--- src/rtl/led_pwm_if.sv ---
// Duty write port for led_pwm_dimmer: request (wr_en/wr_ch/wr_duty) and its one-cycle ack/err reply.
// Latency: the reply arrives one clock after wr_en. Backpressure: none, because every clock's write is answered.
interface led_pwm_if #(
  parameter int NUM_CH    = 6,
  parameter int PWM_WIDTH = 8
);
  localparam int CH_W = (NUM_CH > 1) ? $clog2(NUM_CH) : 1;

  logic                 wr_en;
  logic [CH_W-1:0]      wr_ch;
  logic [PWM_WIDTH-1:0] wr_duty;
  logic                 wr_ack;
  logic                 wr_err;

  modport master (output wr_en, wr_ch, wr_duty, input wr_ack, wr_err);
  modport slave  (input wr_en, wr_ch, wr_duty, output wr_ack, wr_err);
endinterface

--- src/rtl/led_pwm_dimmer.sv ---
// Multi-channel PWM LED dimmer; new duties are applied only at period boundaries. Optional linear fade: LED_PWM_FADE_EN.
// Latency: led_out trails cnt/ch_on by 1 clock and wr_ack/wr_err trail wr_en by 1 clock. Backpressure: none.
module led_pwm_dimmer #(
  parameter int NUM_CH    = 6,
  parameter int PWM_WIDTH = 8,
  parameter int PRESCALE  = 1
) (
  input  logic              CLK100MHZ,
  input  logic              CPU_RESETN,
  input  logic [NUM_CH-1:0] ch_on,
  led_pwm_if.slave          wr,
  output logic              period_start,
  output logic              fade_busy,
  output logic [NUM_CH-1:0] led_out
);
  localparam int CH_W  = (NUM_CH > 1) ? $clog2(NUM_CH) : 1;
  localparam int PRE_W = (PRESCALE > 1) ? $clog2(PRESCALE) : 1;
  localparam logic [PRE_W-1:0]     PRE_LAST = PRE_W'(PRESCALE - 1);
  localparam logic [PWM_WIDTH-1:0] CNT_LAST = PWM_WIDTH'((2 ** PWM_WIDTH) - 2);

  logic [PRE_W-1:0]     pre;
  logic [PWM_WIDTH-1:0] cnt;
  logic [PWM_WIDTH-1:0] target   [NUM_CH];
  logic [PWM_WIDTH-1:0] cur_duty [NUM_CH];
  logic                 tick;
  logic                 boundary;
  logic                 wr_ok;
  logic [NUM_CH-1:0]    busy_vec;
  logic [NUM_CH-1:0]    led_nxt;

  assign tick     = (pre == PRE_LAST);
  assign boundary = tick && (cnt == CNT_LAST);
  assign wr_ok    = wr.wr_en && (32'(wr.wr_ch) < NUM_CH);

  // The counter wraps after MAX-1, so duty MAX keeps the LED on for every tick.
  always_ff @(posedge CLK100MHZ or negedge CPU_RESETN) begin
    if (!CPU_RESETN) begin
      pre          <= '0;
      cnt          <= '0;
      period_start <= 1'b0;
    end else begin
      pre <= tick ? '0 : pre + PRE_W'(1);
      if (tick) begin
        cnt <= boundary ? '0 : cnt + PWM_WIDTH'(1);
      end
      period_start <= boundary;
    end
  end

  always_ff @(posedge CLK100MHZ or negedge CPU_RESETN) begin
    if (!CPU_RESETN) begin
      for (int i = 0; i < NUM_CH; i++) begin
        target[i] <= '0;
      end
      wr.wr_ack <= 1'b0;
      wr.wr_err <= 1'b0;
    end else begin
      wr.wr_ack <= wr_ok;
      wr.wr_err <= wr.wr_en && !wr_ok;
      for (int i = 0; i < NUM_CH; i++) begin
        if (wr_ok && (wr.wr_ch == CH_W'(i))) begin
          target[i] <= wr.wr_duty;
        end
      end
    end
  end

  // A write landing on the boundary clock is seen here only at the following boundary.
  always_ff @(posedge CLK100MHZ or negedge CPU_RESETN) begin
    if (!CPU_RESETN) begin
      for (int i = 0; i < NUM_CH; i++) begin
        cur_duty[i] <= '0;
      end
    end else if (boundary) begin
      for (int i = 0; i < NUM_CH; i++) begin
`ifdef LED_PWM_FADE_EN
        if (cur_duty[i] < target[i]) begin
          cur_duty[i] <= cur_duty[i] + PWM_WIDTH'(1);
        end else if (cur_duty[i] > target[i]) begin
          cur_duty[i] <= cur_duty[i] - PWM_WIDTH'(1);
        end
`else
        cur_duty[i] <= target[i];
`endif
      end
    end
  end

  always_comb begin
    busy_vec = '0;
    led_nxt  = '0;
    for (int i = 0; i < NUM_CH; i++) begin
      busy_vec[i] = (cur_duty[i] != target[i]);
      led_nxt[i]  = ch_on[i] && (cnt < cur_duty[i]);
    end
  end

  always_ff @(posedge CLK100MHZ or negedge CPU_RESETN) begin
    if (!CPU_RESETN) begin
      led_out   <= '0;
      fade_busy <= 1'b0;
    end else begin
      led_out   <= led_nxt;
      fade_busy <= |busy_vec;
    end
  end
endmodule

--- src/flat_wrapper.sv ---
// flat-port wrapper written by rule: the top's interface ports become plain ports
module led_pwm_dimmer_flat 
#(
  parameter int NUM_CH    = 6,
  parameter int PWM_WIDTH = 8,
  parameter int PRESCALE  = 1
)
  (CLK100MHZ, CPU_RESETN, ch_on, period_start, fade_busy, led_out, wr_wr_en, wr_wr_ch, wr_wr_duty, wr_wr_ack, wr_wr_err);
  led_pwm_if #(.NUM_CH(NUM_CH), .PWM_WIDTH(PWM_WIDTH)) wr_i ();
  input  logic CLK100MHZ;
  input  logic CPU_RESETN;
  input  logic [NUM_CH-1:0] ch_on;
  output logic period_start;
  output logic fade_busy;
  output logic [NUM_CH-1:0] led_out;
  input wire logic [$bits(wr_i.wr_en)-1:0] wr_wr_en;
  input wire logic [$bits(wr_i.wr_ch)-1:0] wr_wr_ch;
  input wire logic [$bits(wr_i.wr_duty)-1:0] wr_wr_duty;
  output wire logic [$bits(wr_i.wr_ack)-1:0] wr_wr_ack;
  output wire logic [$bits(wr_i.wr_err)-1:0] wr_wr_err;
  assign wr_i.wr_en = wr_wr_en;
  assign wr_i.wr_ch = wr_wr_ch;
  assign wr_i.wr_duty = wr_wr_duty;
  assign wr_wr_ack = wr_i.wr_ack;
  assign wr_wr_err = wr_i.wr_err;
  led_pwm_dimmer #(.NUM_CH(NUM_CH), .PWM_WIDTH(PWM_WIDTH), .PRESCALE(PRESCALE)) u_core (.CLK100MHZ(CLK100MHZ), .CPU_RESETN(CPU_RESETN), .ch_on(ch_on), .wr(wr_i), .period_start(period_start), .fade_busy(fade_busy), .led_out(led_out));
endmodule
--- config.mk ---
export PLATFORM = asap7
export DESIGN_NAME = led_pwm_dimmer_flat
export DESIGN_NICKNAME = d
export VERILOG_FILES = /design/src/rtl/led_pwm_if.sv /design/src/rtl/led_pwm_dimmer.sv /design/src/flat_wrapper.sv
export SDC_FILE = /design/constraint.sdc
export NUM_CORES = 1
export LEC_CHECK = 0
export BUFFER_PORTS_ARGS = -buffer_cell BUFx4_ASAP7_75t_R
export CAP_MARGIN = 20
export CORE_ASPECT_RATIO = 1.5
export CORE_UTILIZATION = 55
export CORNER = BC
export DETAILED_ROUTE_END_ITERATION = 8
export MAX_ROUTING_LAYER = M5
export PLACE_DENSITY = 0.77
export SLEW_MARGIN = 20
export SYNTH_ARGS = -nofsm -noshare
export SYNTH_HDL_FRONTEND = slang
export SYNTH_SLANG_ARGS = --single-unit
--- constraint.sdc ---
# times in ps, capacitances in fF
create_clock -name CLK100MHZ -period 210 [get_ports CLK100MHZ]
set_clock_uncertainty 20 [all_clocks]
set_input_delay 21 -clock CLK100MHZ [delete_from_list [all_inputs] [get_ports CLK100MHZ]]
set_output_delay 21 -clock CLK100MHZ [all_outputs]
set_load 0.5 [all_outputs]
--- asap7_excerpts/config.mk ---
# Excerpt of asap7/config.mk
# A value set with ?= is a default, which the design's own settings replace.
export DONT_USE_CELLS          = *x1p*_ASAP7* *xp*_ASAP7*
export DONT_USE_CELLS          += SDF* ICG*
export PLACE_DENSITY ?= 0.60
export MIN_ROUTING_LAYER       ?= M2
export MIN_CLK_ROUTING_LAYER   ?= M4
export MAX_ROUTING_LAYER       ?= M7
--- asap7_excerpts/tech.lef ---
# Excerpt of asap7/lef/asap7_tech_1x_201209.lef
LAYER M1
  TYPE ROUTING ;
  DIRECTION VERTICAL ;
  PITCH 0.036 ;
  WIDTH 0.018 ;
END M1
LAYER M2
  TYPE ROUTING ;
  DIRECTION HORIZONTAL ;
  WIDTH 0.018 ;
  PITCH 0.045 0.036 ;
END M2
LAYER M3
  TYPE ROUTING ;
  DIRECTION VERTICAL ;
  PITCH 0.036 ;
  WIDTH 0.018 ;
END M3
LAYER M4
  TYPE ROUTING ;
  DIRECTION HORIZONTAL ;
  PITCH 0.048 ;
  WIDTH 0.024 ;
END M4
LAYER M5
  TYPE ROUTING ;
  DIRECTION VERTICAL ;
  PITCH 0.048 ;
  WIDTH 0.024 ;
END M5
LAYER M6
  TYPE ROUTING ;
  DIRECTION HORIZONTAL ;
  PITCH 0.064 ;
  WIDTH 0.032 ;
END M6
LAYER M7
  TYPE ROUTING ;
  DIRECTION VERTICAL ;
  PITCH 0.064 ;
  WIDTH 0.032 ;
  TYPE ROUTING ;
  DIRECTION VERTICAL ;
END M7
# Excerpt of asap7/lef/asap7sc7p5t_28_R_1x_220121a.lef
SITE asap7sc7p5t
  CLASS CORE ;
  SIZE 0.054 BY 0.270 ;
END asap7sc7p5t
--- asap7_excerpts/setRC.tcl ---
# Excerpt of asap7/setRC.tcl
# Resistance in kohm and capacitance in fF, per um of wire. Final timing uses extracted values instead.
set_layer_rc -layer M2 -resistance 4.62311E-02 -capacitance 1.84542E-01
set_layer_rc -layer M3 -resistance 3.63251E-02 -capacitance 1.53955E-01
set_layer_rc -layer M4 -resistance 2.03083E-02 -capacitance 1.89434E-01
set_layer_rc -layer M5 -resistance 1.93005E-02 -capacitance 1.71593E-01
set_layer_rc -layer M6 -resistance 1.18619E-02 -capacitance 1.76146E-01
set_layer_rc -layer M7 -resistance 1.25311E-02 -capacitance 1.47030E-01
set_wire_rc -signal -resistance 3.23151E-02 -capacitance 1.73323E-01
set_wire_rc -clock -resistance 5.13971E-02 -capacitance 1.44549E-01
--- asap7_excerpts/cells.lib ---
/* An excerpt, not the whole library; the values are those that the flow read. It holds, for a
   selection of cell families, the type with the most instances after synthesis (run 1). Some cells
   of the worst setup path after layout (run 1) are included. Some of that path's arcs have their
   delay table, in full. Where several tables fit an arc's edges, the slowest sets its delay; tables
   that set no delay on this path are left out. Further tables are examples, with their first few
   index points only. Units and nominal conditions, the same in each file, are given once.
   Everything else is left out. */
/* asap7/lib/NLDM/asap7sc7p5t_AO_RVT_FF_nldm_211120.lib.gz */
library (asap7sc7p5t_AO_RVT_FF_nldm_211120) {
  delay_model : table_lookup;
  capacitive_load_unit (1,ff);
  leakage_power_unit : "1pW";
  time_unit : "1ps";
  voltage_unit : "1V";
  nom_temperature : 0;
  nom_voltage : 0.77;
  operating_conditions (PVT_0P77V_0C) {
    process : 1;
    temperature : 0;
    voltage : 0.77;
  }
  lu_table_template (delay_template_7x7_x1) {
    variable_1 : input_net_transition;
    variable_2 : total_output_net_capacitance;
  }
  cell (AOI21x1_ASAP7_75t_R) {
    area : 0.11664;
    pin (Y) {
      direction : output;
      function : "(!A1 * !B) + (!A2 * !B)";
      max_capacitance : 23.04;
      timing () {
        related_pin : "B";
        timing_sense : negative_unate;
        timing_type : combinational;
        when : "(A1 * !A2)";
        cell_rise (delay_template_7x7_x1) {
          index_1 ("5, 10, 20, 40, 80, 160, 320");
          index_2 ("0.36, 0.72, 1.44, 2.88, 5.76, 11.52, 23.04");
          values ( \
            "6.58224, 7.57425, 9.47029, 13.229, 20.5693, 35.1955, 64.3612", \
            "8.05003, 9.04459, 10.9626, 14.6989, 22.0752, 36.696, 65.8836", \
            "10.1169, 11.4443, 13.8547, 17.8818, 25.2913, 39.8242, 68.9943", \
            "12.9424, 14.6526, 17.8209, 23.0963, 31.6689, 46.3363, 75.462", \
            "16.785, 19.029, 23.0274, 29.9133, 41.2563, 59.0409, 88.1461", \
            "22.3696, 25.2988, 30.3598, 39.3327, 54.1722, 77.5126, 113.554", \
            "30.5717, 34.2711, 40.972, 52.4448, 71.599, 102.22, 149.492" \
          );
        }
      }
    }
    pin (A1) {
      direction : input;
      capacitance : 1.23979;
    }
    pin (A2) {
      direction : input;
      capacitance : 1.08977;
    }
    pin (B) {
      direction : input;
      capacitance : 1.24162;
    }
  }
}
/* asap7/lib/NLDM/asap7sc7p5t_INVBUF_RVT_FF_nldm_220122.lib.gz */
library (asap7sc7p5t_INVBUF_RVT_FF_nldm_211120) {
  lu_table_template (delay_template_7x7_x1) {
    variable_1 : input_net_transition;
    variable_2 : total_output_net_capacitance;
  }
  cell (BUFx2_ASAP7_75t_R) {
    area : 0.0729;
    pin (Y) {
      direction : output;
      function : "A";
      max_capacitance : 92.16;
      timing () {
        related_pin : "A";
        timing_sense : positive_unate;
        timing_type : combinational;
        cell_fall (delay_template_7x7_x1) {
          index_1 ("5, 10, 20, 40, 80, 160, 320");
          index_2 ("1.44, 2.88, 5.76, 11.52, 23.04, 46.08, 92.16");
          values ( \
            "13.3951, 15.6055, 19.421, 26.363, 39.8217, 66.6058, 120.096", \
            "15.033, 17.2451, 21.0313, 27.9712, 41.4448, 68.2199, 121.71", \
            "18.1586, 20.3794, 24.1683, 31.066, 44.5322, 71.325, 124.821", \
            "22.9131, 25.2633, 29.1814, 36.1697, 49.6531, 76.4239, 129.922", \
            "29.5341, 32.0679, 36.0939, 43.2757, 56.7233, 83.4518, 136.725", \
            "38.7051, 41.5085, 45.8997, 53.2235, 66.7106, 93.3994, 146.873", \
            "51.8613, 55.0698, 59.9474, 67.7138, 81.4166, 108.192, 161.789" \
          );
        }
      }
    }
    pin (A) {
      direction : input;
      capacitance : 0.577042;
    }
  }
}
/* asap7/lib/NLDM/asap7sc7p5t_SIMPLE_RVT_FF_nldm_211120.lib.gz */
library (asap7sc7p5t_SIMPLE_RVT_FF_nldm_250407) {
  lu_table_template (delay_template_7x7) {
    variable_1 : input_net_transition;
    variable_2 : total_output_net_capacitance;
  }
  power_lut_template (power_template_7x7) {
    variable_1 : input_transition_time;
    variable_2 : total_output_net_capacitance;
  }
  cell (AND2x2_ASAP7_75t_R) {
    area : 0.08748;
    cell_leakage_power : 91.3895;
    leakage_power () {
      value : 91.3895;
    }
    pin (Y) {
      direction : output;
      function : "(A * B)";
      max_capacitance : 92.16;
      timing () {
        related_pin : "B";
        timing_sense : positive_unate;
        timing_type : combinational;
        cell_fall (delay_template_7x7) {
          index_1 ("5, 10, 20, 40, 80, 160, 320");
          index_2 ("1.44, 2.88, 5.76, 11.52, 23.04, 46.08, 92.16");
          values ( \
            "13.9294, 16.1726, 19.993, 26.9498, 40.448, 67.2566, 120.767", \
            "15.5715, 17.8149, 21.6388, 28.6146, 42.1023, 68.8939, 122.448", \
            "18.7696, 20.9977, 24.8384, 31.8057, 45.2973, 72.1149, 125.675", \
            "23.5796, 25.9486, 29.8863, 36.932, 50.426, 77.243, 130.764", \
            "30.38, 32.9329, 37.0757, 44.2087, 57.7727, 84.57, 138.107", \
            "40.1348, 43.0062, 47.404, 54.7516, 68.3536, 95.1079, 148.678", \
            "54.5025, 57.6843, 62.6229, 70.5026, 84.3015, 110.899, 164.382" \
          );
        }
      }
    }
    pin (A) {
      direction : input;
      capacitance : 0.565527;
    }
    pin (B) {
      direction : input;
      capacitance : 0.577011;
    }
  }
  cell (XOR2x2_ASAP7_75t_R) {
    area : 0.16038;
    cell_leakage_power : 157.72;
    leakage_power () {
      value : 157.72;
    }
    pin (Y) {
      direction : output;
      function : "(A * !B) + (!A * B)";
      max_capacitance : 92.16;
      internal_power () {
        related_pin : "B";
        rise_power (power_template_7x7) {
          index_1 ("5, 10");
          index_2 ("1.44, 2.88, 5.76");
          values ( \
            "1.3127, 1.32641, 1.34903", \
            "1.30027, 1.31675, 1.33465" \
          );
        }
      }
    }
    pin (A) {
      direction : input;
      capacitance : 0.995826;
    }
    pin (B) {
      direction : input;
      capacitance : 1.08174;
    }
  }
}
/* asap7/lib/NLDM/asap7sc7p5t_SEQ_RVT_FF_nldm_220123.lib */
library (asap7sc7p5t_SEQ_RVT_FF_nldm_220123) {
  power_lut_template (passive_power_template_7x1) {
    variable_1 : input_transition_time;
  }
  cell (DFFASRHQNx1_ASAP7_75t_R) {
    area : 0.37908;
    leakage_power () {
      value : 190.671;
    }
    pin (QN) {
      direction : output;
      function : "IQN";
      max_capacitance : 46.08;
    }
    pin (CLK) {
      direction : input;
      capacitance : 0.503152;
      internal_power () {
        when : "(!D * !RESETN * !SETN * !QN)";
        rise_power (passive_power_template_7x1) {
          index_1 ("5, 10");
          values ( \
            "0.3345, 0.32966" \
          );
        }
      }
    }
    pin (D) {
      direction : input;
      capacitance : 0.623429;
    }
    pin (RESETN) {
      direction : input;
      capacitance : 0.802909;
    }
    pin (SETN) {
      direction : input;
      capacitance : 1.16446;
    }
    ff (IQN,IQNN) {
      clear : "!SETN";
      clocked_on : "CLK";
      next_state : "!D";
      preset : "!RESETN";
    }
  }
}
# Word level (Yosys, flattened, before mapping)
# Index checks and enable logic that the tools add are counted.
dict set report word_totals {
  out_inout_bits 10
  regBits 115
  mem_bits_rw 0
  elab_cells 61
  mem_count 0
  romBits 0
  latchBits 0
}
dict set report classes {
  n_div 0
  n_addsub 2
  n_reduce_logical 18
  mux 2
  order_cmp 7
  n_mul 0
  n_eq_ne 12
  shifts 0
  n_bitwise 1
}
# operator count
set ops {}
lappend ops {{8-bit < comparator} 6}
lappend ops {{8-bit != test} 6}
lappend ops {{1-bit logical AND} 15}
lappend ops {{8-bit by 1-bit adder with 8-bit output (second input constant)} 1}
lappend ops {{8-bit == test (second input constant)} 1}
lappend ops {{8-bit two-way mux} 1}
lappend ops {{3-bit by 2-bit == test with 1-bit output (second input constant)} 2}
lappend ops {{3-bit == test (second input constant)} 2}
lappend ops {{6-bit OR reduction} 1}
lappend ops {{3-bit by 1-bit == test with 1-bit output (second input constant)} 1}
lappend ops {{3-bit logical NOT} 1}
lappend ops {{3-bit < comparator (second input constant)} 1}
lappend ops {{1-bit adder (second input constant)} 1}
lappend ops {{1-bit logical NOT} 1}
lappend ops {{1-bit two-way mux} 1}
lappend ops {{1-bit inverter} 1}

# Longest topological paths before layout
# Gate-level depths: netlist (run 1).
dict set report depth {
  word_depth 4
  mapped_depth 7
  ltp_nobuf 5
}

# Worst setup path before layout (run 1)
# OpenSTA, ideal clock, no wires.
dict set report synth_timing {
  path_type {register to register}
  startpoint {reg u_core.cnt[4]}
  endpoint {reg u_core.cur_duty[10] (netlist name)}
  setup_time_ps 14.7
  stages_incl_launch_ff 6
  path_slack_ps -14.7
  synth_period_minus_slack_ps 224.7
  required_ps 175.3
  arrival_ps 190.0
  path_cell_list {DFFASRHQNx1 -> OR5x1 -> OR4x1 -> INVx2 -> BUFx3 -> OA21x2}
}
dict set report synth_via {
  elab_chain_cells 2
}
# item line
set synth_rtl {}
lappend synth_rtl {{from (decl)} led_pwm_dimmer.sv:22} ;# logic [PWM_WIDTH-1:0] cnt;
lappend synth_rtl {{from (signal assigned)} led_pwm_dimmer.sv:44} ;# cnt <= boundary ? '0 : cnt + PWM_WIDTH'(1);
lappend synth_rtl {{8-bit == test} led_pwm_dimmer.sv:32} ;# assign boundary = tick && (cnt == CNT_LAST);
lappend synth_rtl {{1-bit logical AND} led_pwm_dimmer.sv:32}
lappend synth_rtl {{to (signal, indexed assignment)} led_pwm_dimmer.sv:83} ;# cur_duty[i] <= target[i];
lappend synth_rtl {{to (decl)} led_pwm_dimmer.sv:24} ;# logic [PWM_WIDTH-1:0] cur_duty [NUM_CH];
# Every way passes these cells.
# A chain may end at the register's enable or synchronous reset.

# Worst setup path after layout (run 1)
dict set report layout_timing {
  startpoint {reg u_core.cnt[4]}
  endpoint {reg u_core.cur_duty[44] (netlist name)}
}
# The elaborated chain is that of the path after synthesis.

# Cells and area after synthesis (run 1), for the excerpt's cell types
# lib_cell count total_area_um2
set synth_cell_usage {}
lappend synth_cell_usage {DFFASRHQNx1 114 43.215}
lappend synth_cell_usage {XOR2x2 50 8.019}
lappend synth_cell_usage {AND2x2 48 4.199}
lappend synth_cell_usage {AOI21x1 45 5.249}
lappend synth_cell_usage {BUFx2 20 1.458}
lappend synth_cell_usage {{types not in the excerpt (26)} 281 27.163}
lappend synth_cell_usage {{all cells} 558 89.302}

# Slew, load and delay along the final worst setup path (run 1)
# Loads are pin plus wire capacitance. Wire resistance can move a delay away from a plain table lookup.
dict set report layout_path_start {
  path_type {register to register}
  launch_clk_at_ps 61.9
}
# lib_cell arc edges wire_delay_in_ps input_transition_ps output_load_fF arc_delay_ps out_arrival_ps
set layout_arcs {}
lappend layout_arcs {DFFASRHQNx1 {CLK to QN} {rise to fall} 0.0 10.2 1.37 41.6 103.5}
lappend layout_arcs {OR5x1 {C to Y} {fall to fall} 0.1 18.6 1.52 35.6 139.3}
lappend layout_arcs {OR4x2 {A to Y} {fall to fall} 0.2 15.9 6.42 39.6 179.0}
lappend layout_arcs {BUFx2 {A to Y} {fall to fall} 0.9 26.3 7.68 27.4 207.4}
lappend layout_arcs {AND2x2 {B to Y} {fall to fall} 1.4 24.2 1.32 19.6 228.3}
lappend layout_arcs {AOI21x1 {B to Y} {fall to rise} 0.1 7.6 0.84 8.6 237.0}
dict set report layout_capture {
  arrival_ps 237.1
  required_ps 234.7
  path_slack_ps -2.4
}

==> run_summary.xml, run 1 <==
<?xml version="1.0" encoding="UTF-8"?>
<metrics>
  <group name="status">
    <metric name="run_status" unit="">finished with violations</metric>
    <metric name="failed_checks" unit="">negative setup slack</metric>
  </group>
  <group name="critical_path">
    <metric name="path_cells" unit="">OR5x1, OR4x2, BUFx2, AND2x2, AOI21x1</metric>
    <metric name="crit_path_end_kind" unit="">flop</metric>
    <metric name="peak_fanout_along_the_critical_path" unit="">9</metric>
    <metric name="critical_path_required" unit="ps">235</metric>
    <metric name="critPathKind" unit="">reg2reg</metric>
    <metric name="max_stage_delay" unit="ps">42</metric>
    <metric name="timing.critical_path.slowest_stage_cell" unit="">DFFASRHQNx1_ASAP7_75t_R</metric>
    <metric name="critical_path_arrival" unit="ps">237</metric>
    <metric name="critPathLaunchType" unit="">flop</metric>
  </group>
  <group name="drt">
    <metric name="avgRoutedWirePerCell" unit="µm">2.04</metric>
    <metric name="wl_m2" unit="µm">608</metric>
    <metric name="wire_length_on_m4" unit="µm">163</metric>
    <metric name="m3RoutedLength" unit="µm">1070</metric>
    <metric name="detail-route-antenna-nets" unit="">0</metric>
    <metric name="initialDrtViolationCount" unit="">170</metric>
    <metric name="drtPass1Iterations" unit="">4</metric>
    <metric name="detail_route.wirelength" unit="µm">1880</metric>
    <metric name="drcViolationCount" unit="">0</metric>
    <metric name="routed_via_density" unit="">6.68</metric>
    <metric name="dr_total_vias" unit="">6161</metric>
  </group>
  <group name="cells_and_area">
    <metric name="antennaDiodeCount" unit="">0</metric>
    <metric name="proportion_of_layout_cells_with_a_drive_suffix_above_1" unit="%">40.8</metric>
    <metric name="layout.cells.most_common_list" unit="">DFFASRHQNx1_ASAP7_75t_R (114), TIEHIx1_ASAP7_75t_R (114), BUFx2_ASAP7_75t_R (71)</metric>
    <metric name="area.growth.synth_to_final" unit="%">25.8</metric>
    <metric name="design.final.nets" unit="">815</metric>
  </group>
  <group name="timing">
    <metric name="final_worst_setup_slack" unit="ps">-2.38</metric>
    <metric name="period_share" unit="%">101</metric>
    <metric name="max_slew_margin" unit="%">55.3</metric>
    <metric name="final.min_clock_period" unit="ps">212</metric>
    <metric name="number_of_setup_violations_in_the_final_report" unit="">10</metric>
    <metric name="hold_violations" unit="">0</metric>
    <metric name="fin_worst_hold_slack" unit="ps">1.81</metric>
    <metric name="grt_setup_unrepaired" unit="">true</metric>
    <metric name="max_clock_freq" unit="GHz">4.71</metric>
    <metric name="timing_worst_slew_pin_value" unit="ps">143</metric>
    <metric name="drv_slew" unit="">0</metric>
  </group>
  <group name="die">
    <metric name="floorplan.die_area" unit="µm²">218</metric>
    <metric name="initial_utilization" unit="%">56.0</metric>
    <metric name="coreArea" unit="µm²">160</metric>
    <metric name="num_rows" unit="">57</metric>
    <metric name="die_width" unit="µm">12.4</metric>
    <metric name="chipHeight" unit="µm">17.6</metric>
    <metric name="io_pins" unit="">30</metric>
  </group>
  <group name="clock_tree">
    <metric name="clk_pin_slew_worst_paths" unit="ps">11</metric>
    <metric name="root_buffer" unit="">BUFx4_ASAP7_75t_R</metric>
    <metric name="clkLatencyLatePin" unit="ps">62</metric>
    <metric name="tritoncts_num_sinks" unit="">114</metric>
    <metric name="ctsLongestPathBuffers" unit="">2</metric>
    <metric name="clock_tree_from_tritoncts" unit="">done</metric>
    <metric name="cts_buffers" unit="">17</metric>
    <metric name="cts_max_level" unit="">4</metric>
  </group>
  <group name="placed_design">
    <metric name="dp.final_hpwl" unit="µm">1330</metric>
    <metric name="portBuffers" unit="">29</metric>
    <metric name="place_congestion" unit="">0.635</metric>
  </group>
  <group name="global_routing">
    <metric name="grt_pass1_wl" unit="µm">2960</metric>
    <metric name="grt_start_max_net_pins" unit="">38</metric>
    <metric name="first_global_vias" unit="">5694</metric>
    <metric name="grt.overflow.total" unit="">0</metric>
    <metric name="groute.usage.overall" unit="%">14.3</metric>
  </group>
  <group name="yosys">
    <metric name="register_area_share_after_synthesis" unit="%">48.4</metric>
    <metric name="synth-async-reset-ratio" unit="%">100</metric>
    <metric name="synth.largest_area_cell" unit="">DFFASRHQNx1_ASAP7_75t_R</metric>
    <metric name="synth.yosys.warnings" unit="">1</metric>
    <metric name="syn-mean-instance-area" unit="µm²">0.160</metric>
    <metric name="ys.flop_type" unit="">DFFASRHQNx1_ASAP7_75t_R</metric>
    <metric name="post_syn_area" unit="µm²">89.3</metric>
    <metric name="synthesis.instances" unit="">558</metric>
    <metric name="area_share_of_the_leading_cell_type_in_the_synthesized_netlist" unit="%">48.4</metric>
    <metric name="count_of_unique_library_cells_instantiated_by_yosys" unit="">31</metric>
    <metric name="synth-seq-cells" unit="">114</metric>
    <metric name="post_synth_main_area_contributors" unit="">DFFASRHQNx1_ASAP7_75t_R (48%), XOR2x2_ASAP7_75t_R (9.0%), AOI21x1_ASAP7_75t_R (5.9%)</metric>
  </group>
  <group name="power">
    <metric name="static-leakage-power" unit="nW">62.8</metric>
    <metric name="powerDensity" unit="nW/µm²">19200</metric>
    <metric name="vdd.ir_drop.worst" unit="mV">6.80</metric>
    <metric name="totalPowerFinal" unit="mW">2.16</metric>
  </group>
  <group name="min_path">
    <metric name="timing.hold.worst.class" unit="">in2reg</metric>
  </group>
  <group name="flow_run">
    <metric name="maxCapViolCount" unit="">0</metric>
  </group>
</metrics>
==> metrics by stage <==
| stage | instance area, µm² | TNS (ps) | instances | util (%) | setup WS [ps] |
|---|---|---|---|---|---|
| after floorplan | 94.4 | -356 | 671 | - | -11.0 |
| after global placement | 102 | 0 | 820 | 63.7 | 1.30 |
| after detailed placement | 102 | -3.39 | 820 | 63.7 | -1.13 |
| after CTS | 112 | 0 | 920 | 70.3 | 0.558 |
| after global routing | 112 | -79.2 | 922 | 70.4 | -4.84 |
| final | 112 | -15.6 | 922 | 70.4 | -2.38 |
==> registers in the layout, summed over array words and instances (netlist names) <==
signal,cells
u_core.target,48
u_core.fade_busy,1
u_core.period_start,1
u_core.wr.wr_ack,1
u_core.wr.wr_err,1
u_core.cnt,8
u_core.cur_duty,48
u_core.led_out,6
==> worst paths after layout <==
path	startpoint	end	slack (ps)	depth (start not counted)
max in group asynchronous	CPU_RESETN	u_core.target[39]	123	5
min reg2reg	u_core.target[47]	u_core.cur_duty[47]	22	1
max reg2reg	u_core.cnt[4]	u_core.cur_duty[44]	-2	5
min	ch_on[2]	u_core.led_out[2]	2	7
max	u_core.cnt[4]	u_core.cur_duty[44]	-2	5
min in group asynchronous	CPU_RESETN	u_core.period_start	4	5
==> kinds of logic (layout without fill, tap and decap cells) <==
group           Yosys count  after routing  synth area share (%)
compound gates          160            160                  19.9
xor+xnor                 65             65                  11.7
fa+ha+maj                 2              2                 0.294
buf+inv                  64            201                  4.42
flops                   114            114                  48.4
other cells               1            114                0.0490
simple gates            152            152                  15.3
==> report_power, final <==
group	leakage [nW]	internal [mW]	switching, mW
combinational	45.4	0.230	0.144
clock	4.99	0.667	0.353
sequential	12.4	0.666	0.0986
total	62.8	1.56	0.596
==> critical path: cells and delay by family (launching register included) <==
kind / cells / cell delay (ps)
buf+inv: 1 / 27
compound gates: 1 / 9
flops: 1 / 42
simple gates: 3 / 95
==> synthesized netlist by cell type (all sizes together) (3+ instances only) <==
master and instances:
DFFASRHQN 114, XOR2 50, AND2 48, AO21 48
AOI21 45, INV 34, NAND2 34, NOR2 33
BUF 30, OA21 28, OR4 15, XNOR2 15
AO22 11, AND3 8, AO221 7, OA22 6
OA211 5, OR3 5, OR2 4, OA222 3
OR5 3
==> repair_timing <==
item / 4_1_cts / 5_1_grt
setup buffers: 0 / 1
gates resized for setup: 1 / 2
hold buffers: 68 / 0
pin swaps: 1 / 0
setup endpoints to repair: 37 / 38
gates cloned: 0 / 1
hold endpoints to repair: 170 / 0
==> metal layers <==
| layer | up-vias | GRT usage [%] | share of wire, % |
|---|---|---|---|
| M7 | - | - | 0 |
| M6 | 0 | - | 0 |
| M5 | 0 | 2.56 | 2.1 |
| M4 | 38 | 2.56 | 8.7 |
| M3 | 362 | 25.4 | 57 |
| M2 | 3512 | 22.4 | 32 |
| M1 | 2249 | - | - |
==> layout make-up <==
class | instances | area [µm²]
tap | 114 | 3.32
tie | 114 | 4.99
multi-input combinational | 379 | 42.1
fill | 785 | 47.2
timing repair buffer | 135 | 11.8
clock buffer | 26 | 4.97
sequential | 114 | 43.2
inverter | 34 | 1.50
clock inverter | 6 | 0.467
(Power assumes the default switching activity.)
==> run 2, diff against run 1 <==
Settings changed: CELL_PAD_IN_SITES_DETAIL_PLACEMENT set to 0, CELL_PAD_IN_SITES_GLOBAL_PLACEMENT set to 1, CORE_UTILIZATION 55 to 47, PLACE_DENSITY 0.77 to unset, PLACE_DENSITY_LB_ADDON set to 0.1.
==> run 2 against run 1 <==
Against the previous run:
- the flow now finishes without violations
- first-iteration DRC count is 5.3% lower
- cell count is 2.6% higher
- combinational power is 2% higher
- critical path depth stayed put
- global-route usage is 1.4 points lower
- clock power is 9% higher
- count of clock-buffer cells in the layout is 2 higher
- sequential power is 0.5% lower
- register-to-register slack better by 3 ps
- wire length is 4.9% higher
- total power is 4.3% higher
- design area is 2.0% higher
- critical path type unchanged
==> run_summary.xml, run 2 (synthesis gave the netlist of run 1 again) <==
<?xml version="1.0" encoding="UTF-8"?>
<metrics>
  <group name="min_path">
    <metric name="endpoint_of_the_worst_hold_path" unit="">u_core.led_out[3]</metric>
    <metric name="timing.hold.worst.class" unit="">in2reg</metric>
    <metric name="worst_hold_path_cell_count" unit="">7</metric>
    <metric name="worstHoldStart" unit="">ch_on[3]</metric>
  </group>
  <group name="critical_path">
    <metric name="crit_path_end_kind" unit="">flop</metric>
    <metric name="rrSetupSlack" unit="ps">0.9</metric>
    <metric name="worst-path-stages" unit="">5</metric>
    <metric name="critical_path_arrival" unit="ps">236</metric>
    <metric name="path_delay_family" unit="">simple AND/OR/NAND/NOR gates</metric>
    <metric name="rr_endpoint" unit="">u_core.cur_duty[18]</metric>
    <metric name="critical_path.n_buffers_inverters" unit="">1</metric>
    <metric name="timing.critical_path.slowest_stage_cell" unit="">DFFASRHQNx1_ASAP7_75t_R</metric>
    <metric name="reg2reg_depth" unit="">5</metric>
    <metric name="critPathKind" unit="">reg2reg</metric>
    <metric name="max_stage_delay" unit="ps">43</metric>
    <metric name="peak_fanout_along_the_critical_path" unit="">21</metric>
    <metric name="critical_path_required" unit="ps">237</metric>
    <metric name="worst_r2r_startpoint" unit="">u_core.cnt[2]</metric>
    <metric name="critPathLaunchType" unit="">flop</metric>
    <metric name="path_cells" unit="">OR5x1, OR4x2, BUFx6f, AND2x2, AOI21x1</metric>
  </group>
  <group name="timing">
    <metric name="fin_setup_tns" unit="ps">0</metric>
    <metric name="drv_slew" unit="">0</metric>
    <metric name="fin_worst_hold_slack" unit="ps">2.69</metric>
    <metric name="max_slew_margin" unit="%">61.3</metric>
    <metric name="final.min_clock_period" unit="ps">209</metric>
    <metric name="number_of_setup_violations_in_the_final_report" unit="">0</metric>
    <metric name="period_share" unit="%">99.6</metric>
    <metric name="grt_setup_unrepaired" unit="">true</metric>
    <metric name="max_clock_freq" unit="GHz">4.78</metric>
    <metric name="hold_violations" unit="">0</metric>
    <metric name="timing_worst_slew_pin_value" unit="ps">124</metric>
  </group>
  <group name="power">
    <metric name="static-leakage-power" unit="nW">64.9</metric>
    <metric name="vdd.ir_drop.worst" unit="mV">11.8</metric>
    <metric name="pwr-share-clk" unit="%">49.3</metric>
    <metric name="pwr-share-seq" unit="%">33.8</metric>
    <metric name="power.net_switching" unit="mW">0.595</metric>
    <metric name="switching_share" unit="%">26.4</metric>
    <metric name="power.share.combinational" unit="%">16.9</metric>
    <metric name="powerDensity" unit="nW/µm²">19700</metric>
    <metric name="cellInternalPower" unit="mW">1.66</metric>
  </group>
  <group name="drt">
    <metric name="drcViolationCount" unit="">0</metric>
    <metric name="wire_length_on_m4" unit="µm">106</metric>
    <metric name="avgRoutedWirePerCell" unit="µm">2.08</metric>
    <metric name="routed_via_density" unit="">6.47</metric>
    <metric name="drtPass1Iterations" unit="">4</metric>
    <metric name="initialDrtViolationCount" unit="">161</metric>
    <metric name="m3RoutedLength" unit="µm">1110</metric>
    <metric name="detail-route-antenna-nets" unit="">0</metric>
    <metric name="detail_route.wirelength" unit="µm">1970</metric>
    <metric name="wl_m2" unit="µm">725</metric>
    <metric name="dr_total_vias" unit="">6120</metric>
  </group>
  <group name="global_routing">
    <metric name="grt_pass1_wl" unit="µm">3040</metric>
    <metric name="grt_start_max_net_pins" unit="">56</metric>
    <metric name="first_global_vias" unit="">5619</metric>
    <metric name="groute.usage.overall" unit="%">12.9</metric>
    <metric name="grt.overflow.total" unit="">0</metric>
  </group>
  <group name="die">
    <metric name="coreArea" unit="µm²">187</metric>
    <metric name="chipHeight" unit="µm">18.9</metric>
    <metric name="floorplan.die_area" unit="µm²">250</metric>
    <metric name="die_width" unit="µm">13.3</metric>
    <metric name="initial_utilization" unit="%">47.7</metric>
    <metric name="num_rows" unit="">62</metric>
    <metric name="io_pins" unit="">30</metric>
  </group>
  <group name="flow_run">
    <metric name="maxCapViolCount" unit="">0</metric>
  </group>
  <group name="clock_tree">
    <metric name="tritoncts_num_sinks" unit="">114</metric>
    <metric name="root_buffer" unit="">BUFx4_ASAP7_75t_R</metric>
    <metric name="ctsLongestPathBuffers" unit="">2</metric>
    <metric name="clkLatencyLatePin" unit="ps">63</metric>
    <metric name="cts_buffers" unit="">17</metric>
    <metric name="cts_max_level" unit="">4</metric>
    <metric name="clk_pin_slew_worst_paths" unit="ps">10</metric>
    <metric name="clock_tree_from_tritoncts" unit="">done</metric>
  </group>
  <group name="cells_and_area">
    <metric name="top_regs" unit="">u_core.cur_duty: 48 flops, u_core.target: 48 flops, u_core.cnt: 8 flops</metric>
    <metric name="proportion_of_layout_cells_with_a_drive_suffix_above_1" unit="%">41.8</metric>
    <metric name="area.growth.synth_to_final" unit="%">28.3</metric>
    <metric name="antennaDiodeCount" unit="">0</metric>
    <metric name="layout.cells.most_common_list" unit="">DFFASRHQNx1_ASAP7_75t_R (114), TIEHIx1_ASAP7_75t_R (114), BUFx2_ASAP7_75t_R (73)</metric>
    <metric name="filler_cell_count" unit="">975</metric>
    <metric name="area_used_by_multi_input_combinational_logic" unit="µm²">42.2</metric>
    <metric name="design.final.nets" unit="">829</metric>
    <metric name="ff_latch_area" unit="µm²">43.2</metric>
  </group>
  <group name="placed_design">
    <metric name="place_congestion" unit="">0.632</metric>
    <metric name="dp.final_hpwl" unit="µm">1400</metric>
    <metric name="portBuffers" unit="">29</metric>
  </group>
  <group name="status">
    <metric name="run_status" unit="">finished clean</metric>
  </group>
</metrics>
run 2: power groups by stage:
stage               clock network (mW)  registers [mW]  logic, mW
finish                            1.11           0.761      0.381
global route                      1.15           0.767      0.398
CTS                               1.12           0.762      0.379
detailed placement                   0           0.772      0.337
global placement                     0           0.772      0.336
floorplan                            0           0.765      0.261
run 2: layout make-up:
class                   count  share of cell area [%]
clock buffers              28                    4.92
clock inverters             4                   0.280
inverters                  34                    1.31
multi-input cells         379                    36.8
flip-flops and latches    114                    37.7
well taps                 124                    3.16
tie cells                 114                    4.35
repair buffers            149                    11.5
run 2: how the worst max path moves through the flow:
| stage | from | endpoint | slack, ps |
|---|---|---|---|
| 2_1_floorplan | u_core.cnt[4] | u_core.cur_duty[13] | -11 |
| 3_3_place_gp | u_core.cnt[4] | u_core.cur_duty[11] | 1 |
| 3_5_place_dp | u_core.cnt[2] | u_core.cur_duty[11] | -2 |
| 4_1_cts | u_core.cnt[2] | u_core.cur_duty[24] | 0.1 |
| 5_1_grt | u_core.cnt[1] | u_core.cur_duty[22] | -2 |
| 6_report | u_core.cnt[2] | u_core.cur_duty[18] | 0.9 |
run 2: worst reg2reg max path, stage by stage, from the launching register on:
cell and delay (ps):
DFFASRHQNx1_ASAP7_75t_R 43, OR5x1_ASAP7_75t_R 37, OR4x2_ASAP7_75t_R 38, BUFx6f_ASAP7_75t_R 23
AND2x2_ASAP7_75t_R 25, AOI21x1_ASAP7_75t_R 9
run 2: through the flow:
stage | area (µm²) | instances | util, % | power (mW) | setup WS [ps]
after floorplan | 94.4 | 671 | - | 1.03 | -11.0
after global placement | 103 | 834 | 54.8 | 1.11 | 1.24
after detailed placement | 103 | 834 | 54.8 | 1.11 | -2.47
after CTS | 114 | 941 | 61.0 | 2.26 | 0.148
after global routing | 115 | 946 | 61.2 | 2.31 | -2.20
final | 115 | 946 | 61.2 | 2.25 | 0.944
run 2: layer usage:
layer	vias up	track usage (%)	part of all wire (%)
M7	-	-	0
M3	254	22.1	56
M4	32	2.55	5.4
M6	0	-	0
M5	0	2.33	1.6
M2	3557	21.1	37
M1	2277	-	-
run 2: timing repair:
| item | 4_1_cts | 5_1_grt |
|---|---|---|
| hold buffers | 70 | 3 |
| setup buffers | 5 | 1 |
| endpoints found under the setup margin | 48 | 48 |
| cloned | 0 | 1 |
| hold endpoints to repair | 170 | 4 |
| resized for setup | 2 | 2 |
| pin swaps | 1 | 0 |
==> run 3, diff against run 2 <==
Settings changed: ABC_AREA set to 1, CORE_UTILIZATION 47 to 46.
==> run 3 against run 2 <==
Against the previous run:
- wire length down 4.5%
- critical path type unchanged
- first-iteration DRC count up 13%
- largest cell class is now multi-input gates
- cell count up 9.7%
- sequential share of layout area is 1.5 points lower
- hold slack got worse by 0.13 ps
- sequential power up 0.8%
- global-route usage down 1.3 points
- combinational power is 9.2% higher
- critical path depth increased by 1
==> run_summary.xml, run 3 <==
<?xml version="1.0" encoding="UTF-8"?>
<metrics>
  <group name="yosys">
    <metric name="syn-mean-instance-area" unit="µm²">0.147</metric>
    <metric name="area_share_of_the_leading_cell_type_in_the_synthesized_netlist" unit="%">44.5</metric>
    <metric name="synth.yosys.warnings" unit="">1</metric>
    <metric name="synthesis.instances" unit="">662</metric>
    <metric name="post_syn_area" unit="µm²">97.0</metric>
    <metric name="synth.largest_area_cell" unit="">DFFASRHQNx1_ASAP7_75t_R</metric>
    <metric name="synth-seq-cells" unit="">114</metric>
    <metric name="synth-async-reset-ratio" unit="%">100</metric>
    <metric name="cell_with_the_most_instances_after_synthesis" unit="">DFFASRHQNx1_ASAP7_75t_R</metric>
    <metric name="count_of_unique_library_cells_instantiated_by_yosys" unit="">29</metric>
    <metric name="post_synth_main_area_contributors" unit="">DFFASRHQNx1_ASAP7_75t_R (45%), XNOR2x2_ASAP7_75t_R (9.4%), NOR2x1_ASAP7_75t_R (9.0%)</metric>
    <metric name="ys.flop_type" unit="">DFFASRHQNx1_ASAP7_75t_R</metric>
    <metric name="synth_common_cells" unit="">DFFASRHQNx1_ASAP7_75t_R (114), NOR2x1_ASAP7_75t_R (100), AO21x1_ASAP7_75t_R (87), NAND2x1_ASAP7_75t_R (83), XNOR2x2_ASAP7_75t_R (57)</metric>
    <metric name="register_area_share_after_synthesis" unit="%">44.5</metric>
  </group>
  <group name="drt">
    <metric name="initialDrtViolationCount" unit="">182</metric>
    <metric name="detail_route.wirelength" unit="µm">1880</metric>
    <metric name="dr_total_vias" unit="">6325</metric>
    <metric name="drtPass1Iterations" unit="">4</metric>
    <metric name="drcViolationCount" unit="">0</metric>
    <metric name="detail-route-antenna-nets" unit="">0</metric>
    <metric name="routed_via_density" unit="">6.09</metric>
    <metric name="wl_m2" unit="µm">699</metric>
    <metric name="wire_length_on_m4" unit="µm">87</metric>
    <metric name="m3RoutedLength" unit="µm">1060</metric>
    <metric name="avgRoutedWirePerCell" unit="µm">1.81</metric>
  </group>
  <group name="cells_and_area">
    <metric name="proportion_of_layout_cells_with_a_drive_suffix_above_1" unit="%">32.8</metric>
    <metric name="antennaDiodeCount" unit="">0</metric>
    <metric name="top_regs" unit="">u_core.cur_duty: 48 flops, u_core.target: 48 flops, u_core.cnt: 8 flops</metric>
    <metric name="area.growth.synth_to_final" unit="%">23.0</metric>
    <metric name="design.final.nets" unit="">915</metric>
    <metric name="layout.cells.most_common_list" unit="">DFFASRHQNx1_ASAP7_75t_R (114), TIEHIx1_ASAP7_75t_R (114), NOR2x1_ASAP7_75t_R (100)</metric>
    <metric name="postLayoutCellArea" unit="µm²">119</metric>
  </group>
  <group name="die">
    <metric name="die_width" unit="µm">13.9</metric>
    <metric name="initial_utilization" unit="%">46.7</metric>
    <metric name="coreArea" unit="µm²">208</metric>
    <metric name="num_rows" unit="">65</metric>
    <metric name="floorplan.die_area" unit="µm²">274</metric>
    <metric name="io_pins" unit="">30</metric>
    <metric name="chipHeight" unit="µm">19.8</metric>
  </group>
  <group name="power">
    <metric name="cellInternalPower" unit="mW">1.63</metric>
    <metric name="pwr-share-clk" unit="%">47.5</metric>
    <metric name="vdd.ir_drop.worst" unit="mV">6.64</metric>
    <metric name="switching_share" unit="%">27.6</metric>
    <metric name="pwr-share-seq" unit="%">34.0</metric>
    <metric name="powerDensity" unit="nW/µm²">18900</metric>
    <metric name="power.share.combinational" unit="%">18.5</metric>
    <metric name="power.net_switching" unit="mW">0.623</metric>
    <metric name="static-leakage-power" unit="nW">65.8</metric>
  </group>
  <group name="global_routing">
    <metric name="grt.overflow.total" unit="">0</metric>
    <metric name="groute.usage.overall" unit="%">11.7</metric>
    <metric name="grt_start_max_net_pins" unit="">39</metric>
    <metric name="first_global_vias" unit="">6065</metric>
    <metric name="grt_pass1_wl" unit="µm">3050</metric>
  </group>
  <group name="critical_path">
    <metric name="worst_r2r_startpoint" unit="">u_core.cnt[6]</metric>
    <metric name="critPathKind" unit="">reg2reg</metric>
    <metric name="setup.worst_path.start" unit="">u_core.cnt[6]</metric>
    <metric name="rr_endpoint" unit="">u_core.cur_duty[13]</metric>
    <metric name="reg2reg_depth" unit="">6</metric>
    <metric name="critical_path_required" unit="ps">236</metric>
    <metric name="rrSetupSlack" unit="ps">6</metric>
    <metric name="critPathLaunchType" unit="">flop</metric>
    <metric name="critPathCapture" unit="">u_core.cur_duty[13]</metric>
    <metric name="critical_path_arrival" unit="ps">230</metric>
    <metric name="peak_fanout_along_the_critical_path" unit="">38</metric>
    <metric name="crit_path_end_kind" unit="">flop</metric>
  </group>
  <group name="timing">
    <metric name="max_clock_freq" unit="GHz">4.89</metric>
    <metric name="grt_setup_unrepaired" unit="">false</metric>
    <metric name="drv_slew" unit="">0</metric>
    <metric name="number_of_setup_violations_in_the_final_report" unit="">0</metric>
    <metric name="hold_violations" unit="">0</metric>
    <metric name="final.min_clock_period" unit="ps">204</metric>
    <metric name="max_slew_margin" unit="%">64.7</metric>
    <metric name="period_share" unit="%">97.4</metric>
    <metric name="timing_worst_slew_pin_value" unit="ps">113</metric>
    <metric name="fin_setup_tns" unit="ps">0</metric>
  </group>
  <group name="placed_design">
    <metric name="dp.final_hpwl" unit="µm">1330</metric>
    <metric name="portBuffers" unit="">29</metric>
    <metric name="place_congestion" unit="">0.611</metric>
    <metric name="placed_cell_area" unit="µm²">108</metric>
  </group>
  <group name="clock_tree">
    <metric name="tritoncts_num_sinks" unit="">114</metric>
    <metric name="root_buffer" unit="">BUFx4_ASAP7_75t_R</metric>
    <metric name="cts_buffers" unit="">17</metric>
    <metric name="clock_tree_from_tritoncts" unit="">done</metric>
    <metric name="clk_pin_slew_worst_paths" unit="ps">11</metric>
    <metric name="cts_max_level" unit="">4</metric>
    <metric name="ctsLongestPathBuffers" unit="">2</metric>
    <metric name="clkLatencyLatePin" unit="ps">63</metric>
  </group>
  <group name="flow_run">
    <metric name="maxCapViolCount" unit="">0</metric>
  </group>
  <group name="status">
    <metric name="run_status" unit="">finished clean</metric>
  </group>
  <group name="min_path">
    <metric name="timing.hold.worst.class" unit="">in2reg</metric>
  </group>
</metrics>
==> run 3: changes by cell type in the layout (fill, tap and decap cells not counted), moves of 15 or more <==
cell	previous run	this run
XOR2x2_ASAP7_75t_R	50	9
INVx1_ASAP7_75t_R	33	48
XNOR2x2_ASAP7_75t_R	15	57
NAND2x1_ASAP7_75t_R	34	83
AOI21x1_ASAP7_75t_R	45	8
AO21x1_ASAP7_75t_R	48	87
NOR2x1_ASAP7_75t_R	33	100
AND2x2_ASAP7_75t_R	47	16
OAI21x1_ASAP7_75t_R	2	32
MAJx2_ASAP7_75t_R	2	19
==> run 3: metal layers <==
metal	vias to the layer above	track usage, %	share of wire [%]
M7	-	-	0
M1	2467	-	-
M2	3617	18.4	37
M6	0	-	0
M3	206	20.3	56
M4	35	2.22	4.6
M5	0	2.35	1.9
==> run 3: timing repair <==
item | in CTS | in global routing
hold buffers | 74 | 0
resized for setup | 0 | 0
hold endpoints to repair | 170 | 0
setup buffers | 0 | 2
setup endpoints to repair | 0 | 3
==> run 3: worst max-delay path, cell delays in order (launching register included) <==
cell	delay, ps
DFFASRHQNx1_ASAP7_75t_R	51
NOR2x1_ASAP7_75t_R	16
AND3x1_ASAP7_75t_R	27
NAND2x2_ASAP7_75t_R	11
BUFx6f_ASAP7_75t_R	28
NOR2x1_ASAP7_75t_R	13
AO21x1_ASAP7_75t_R	13
==> run 3: layout make-up <==
cell class	count	area (µm²)
clock buffer	27	5.31
clock inverter	5	0.394
fill	1129	88.2
inverter	51	2.30
multi-input combinational	464	48.1
sequential	114	43.2
tap	130	3.79
tie	114	4.99
timing repair buffer	133	11.2
==> run 3: how the worst min path moves through the flow <==
stage                              from                   to  slack, ps  cells after the start
after floorplan              CPU_RESETN        u_core.cnt[0]        -16                      0
after global placement       CPU_RESETN  u_core.cur_duty[14]         14                      1
after detailed placement     CPU_RESETN    u_core.led_out[4]         14                      1
after CTS                 wr_wr_duty[5]    u_core.target[29]        0.5                      5
after global routing        wr_wr_ch[2]     u_core.wr.wr_err        0.2                      6
final                          ch_on[4]    u_core.led_out[4]          3                      6
==> run 3: power groups by stage <==
stage / combinational, mW / clock [mW] / sequential (mW)
floorplan: 0.314 / 0 / 0.767
global placement: 0.367 / 0 / 0.777
detailed placement: 0.370 / 0 / 0.779
CTS: 0.415 / 1.08 / 0.768
global route: 0.434 / 1.11 / 0.773
finish: 0.416 / 1.07 / 0.767
==> run 3: cell families (layout without fill, tap and decap cells) <==
logic type / after synthesis / count (layout) / synth area share, %
simple gates: 228 / 228 / 20.9
compound gates: 151 / 151 / 15.3
flops: 114 / 114 / 44.5
buf+inv: 83 / 216 / 5.80
xor+xnor: 66 / 66 / 10.9
fa+ha+maj: 19 / 19 / 2.57
other cells: 1 / 114 / 0.0451
==> run 3: stage by stage <==
stage	std cells	hold slack, ps	power [mW]	utilization, %	worst slack [ps]
global placement	930	13.8	1.14	52.1	12.2
global route	1038	0.227	2.31	57.5	0.225
CTS	1036	0.472	2.26	57.4	4.15
floorplan	775	-15.9	1.08	-	11.5
finish	1038	2.55	2.25	57.5	5.52
detailed placement	930	14.2	1.15	52.1	10.8
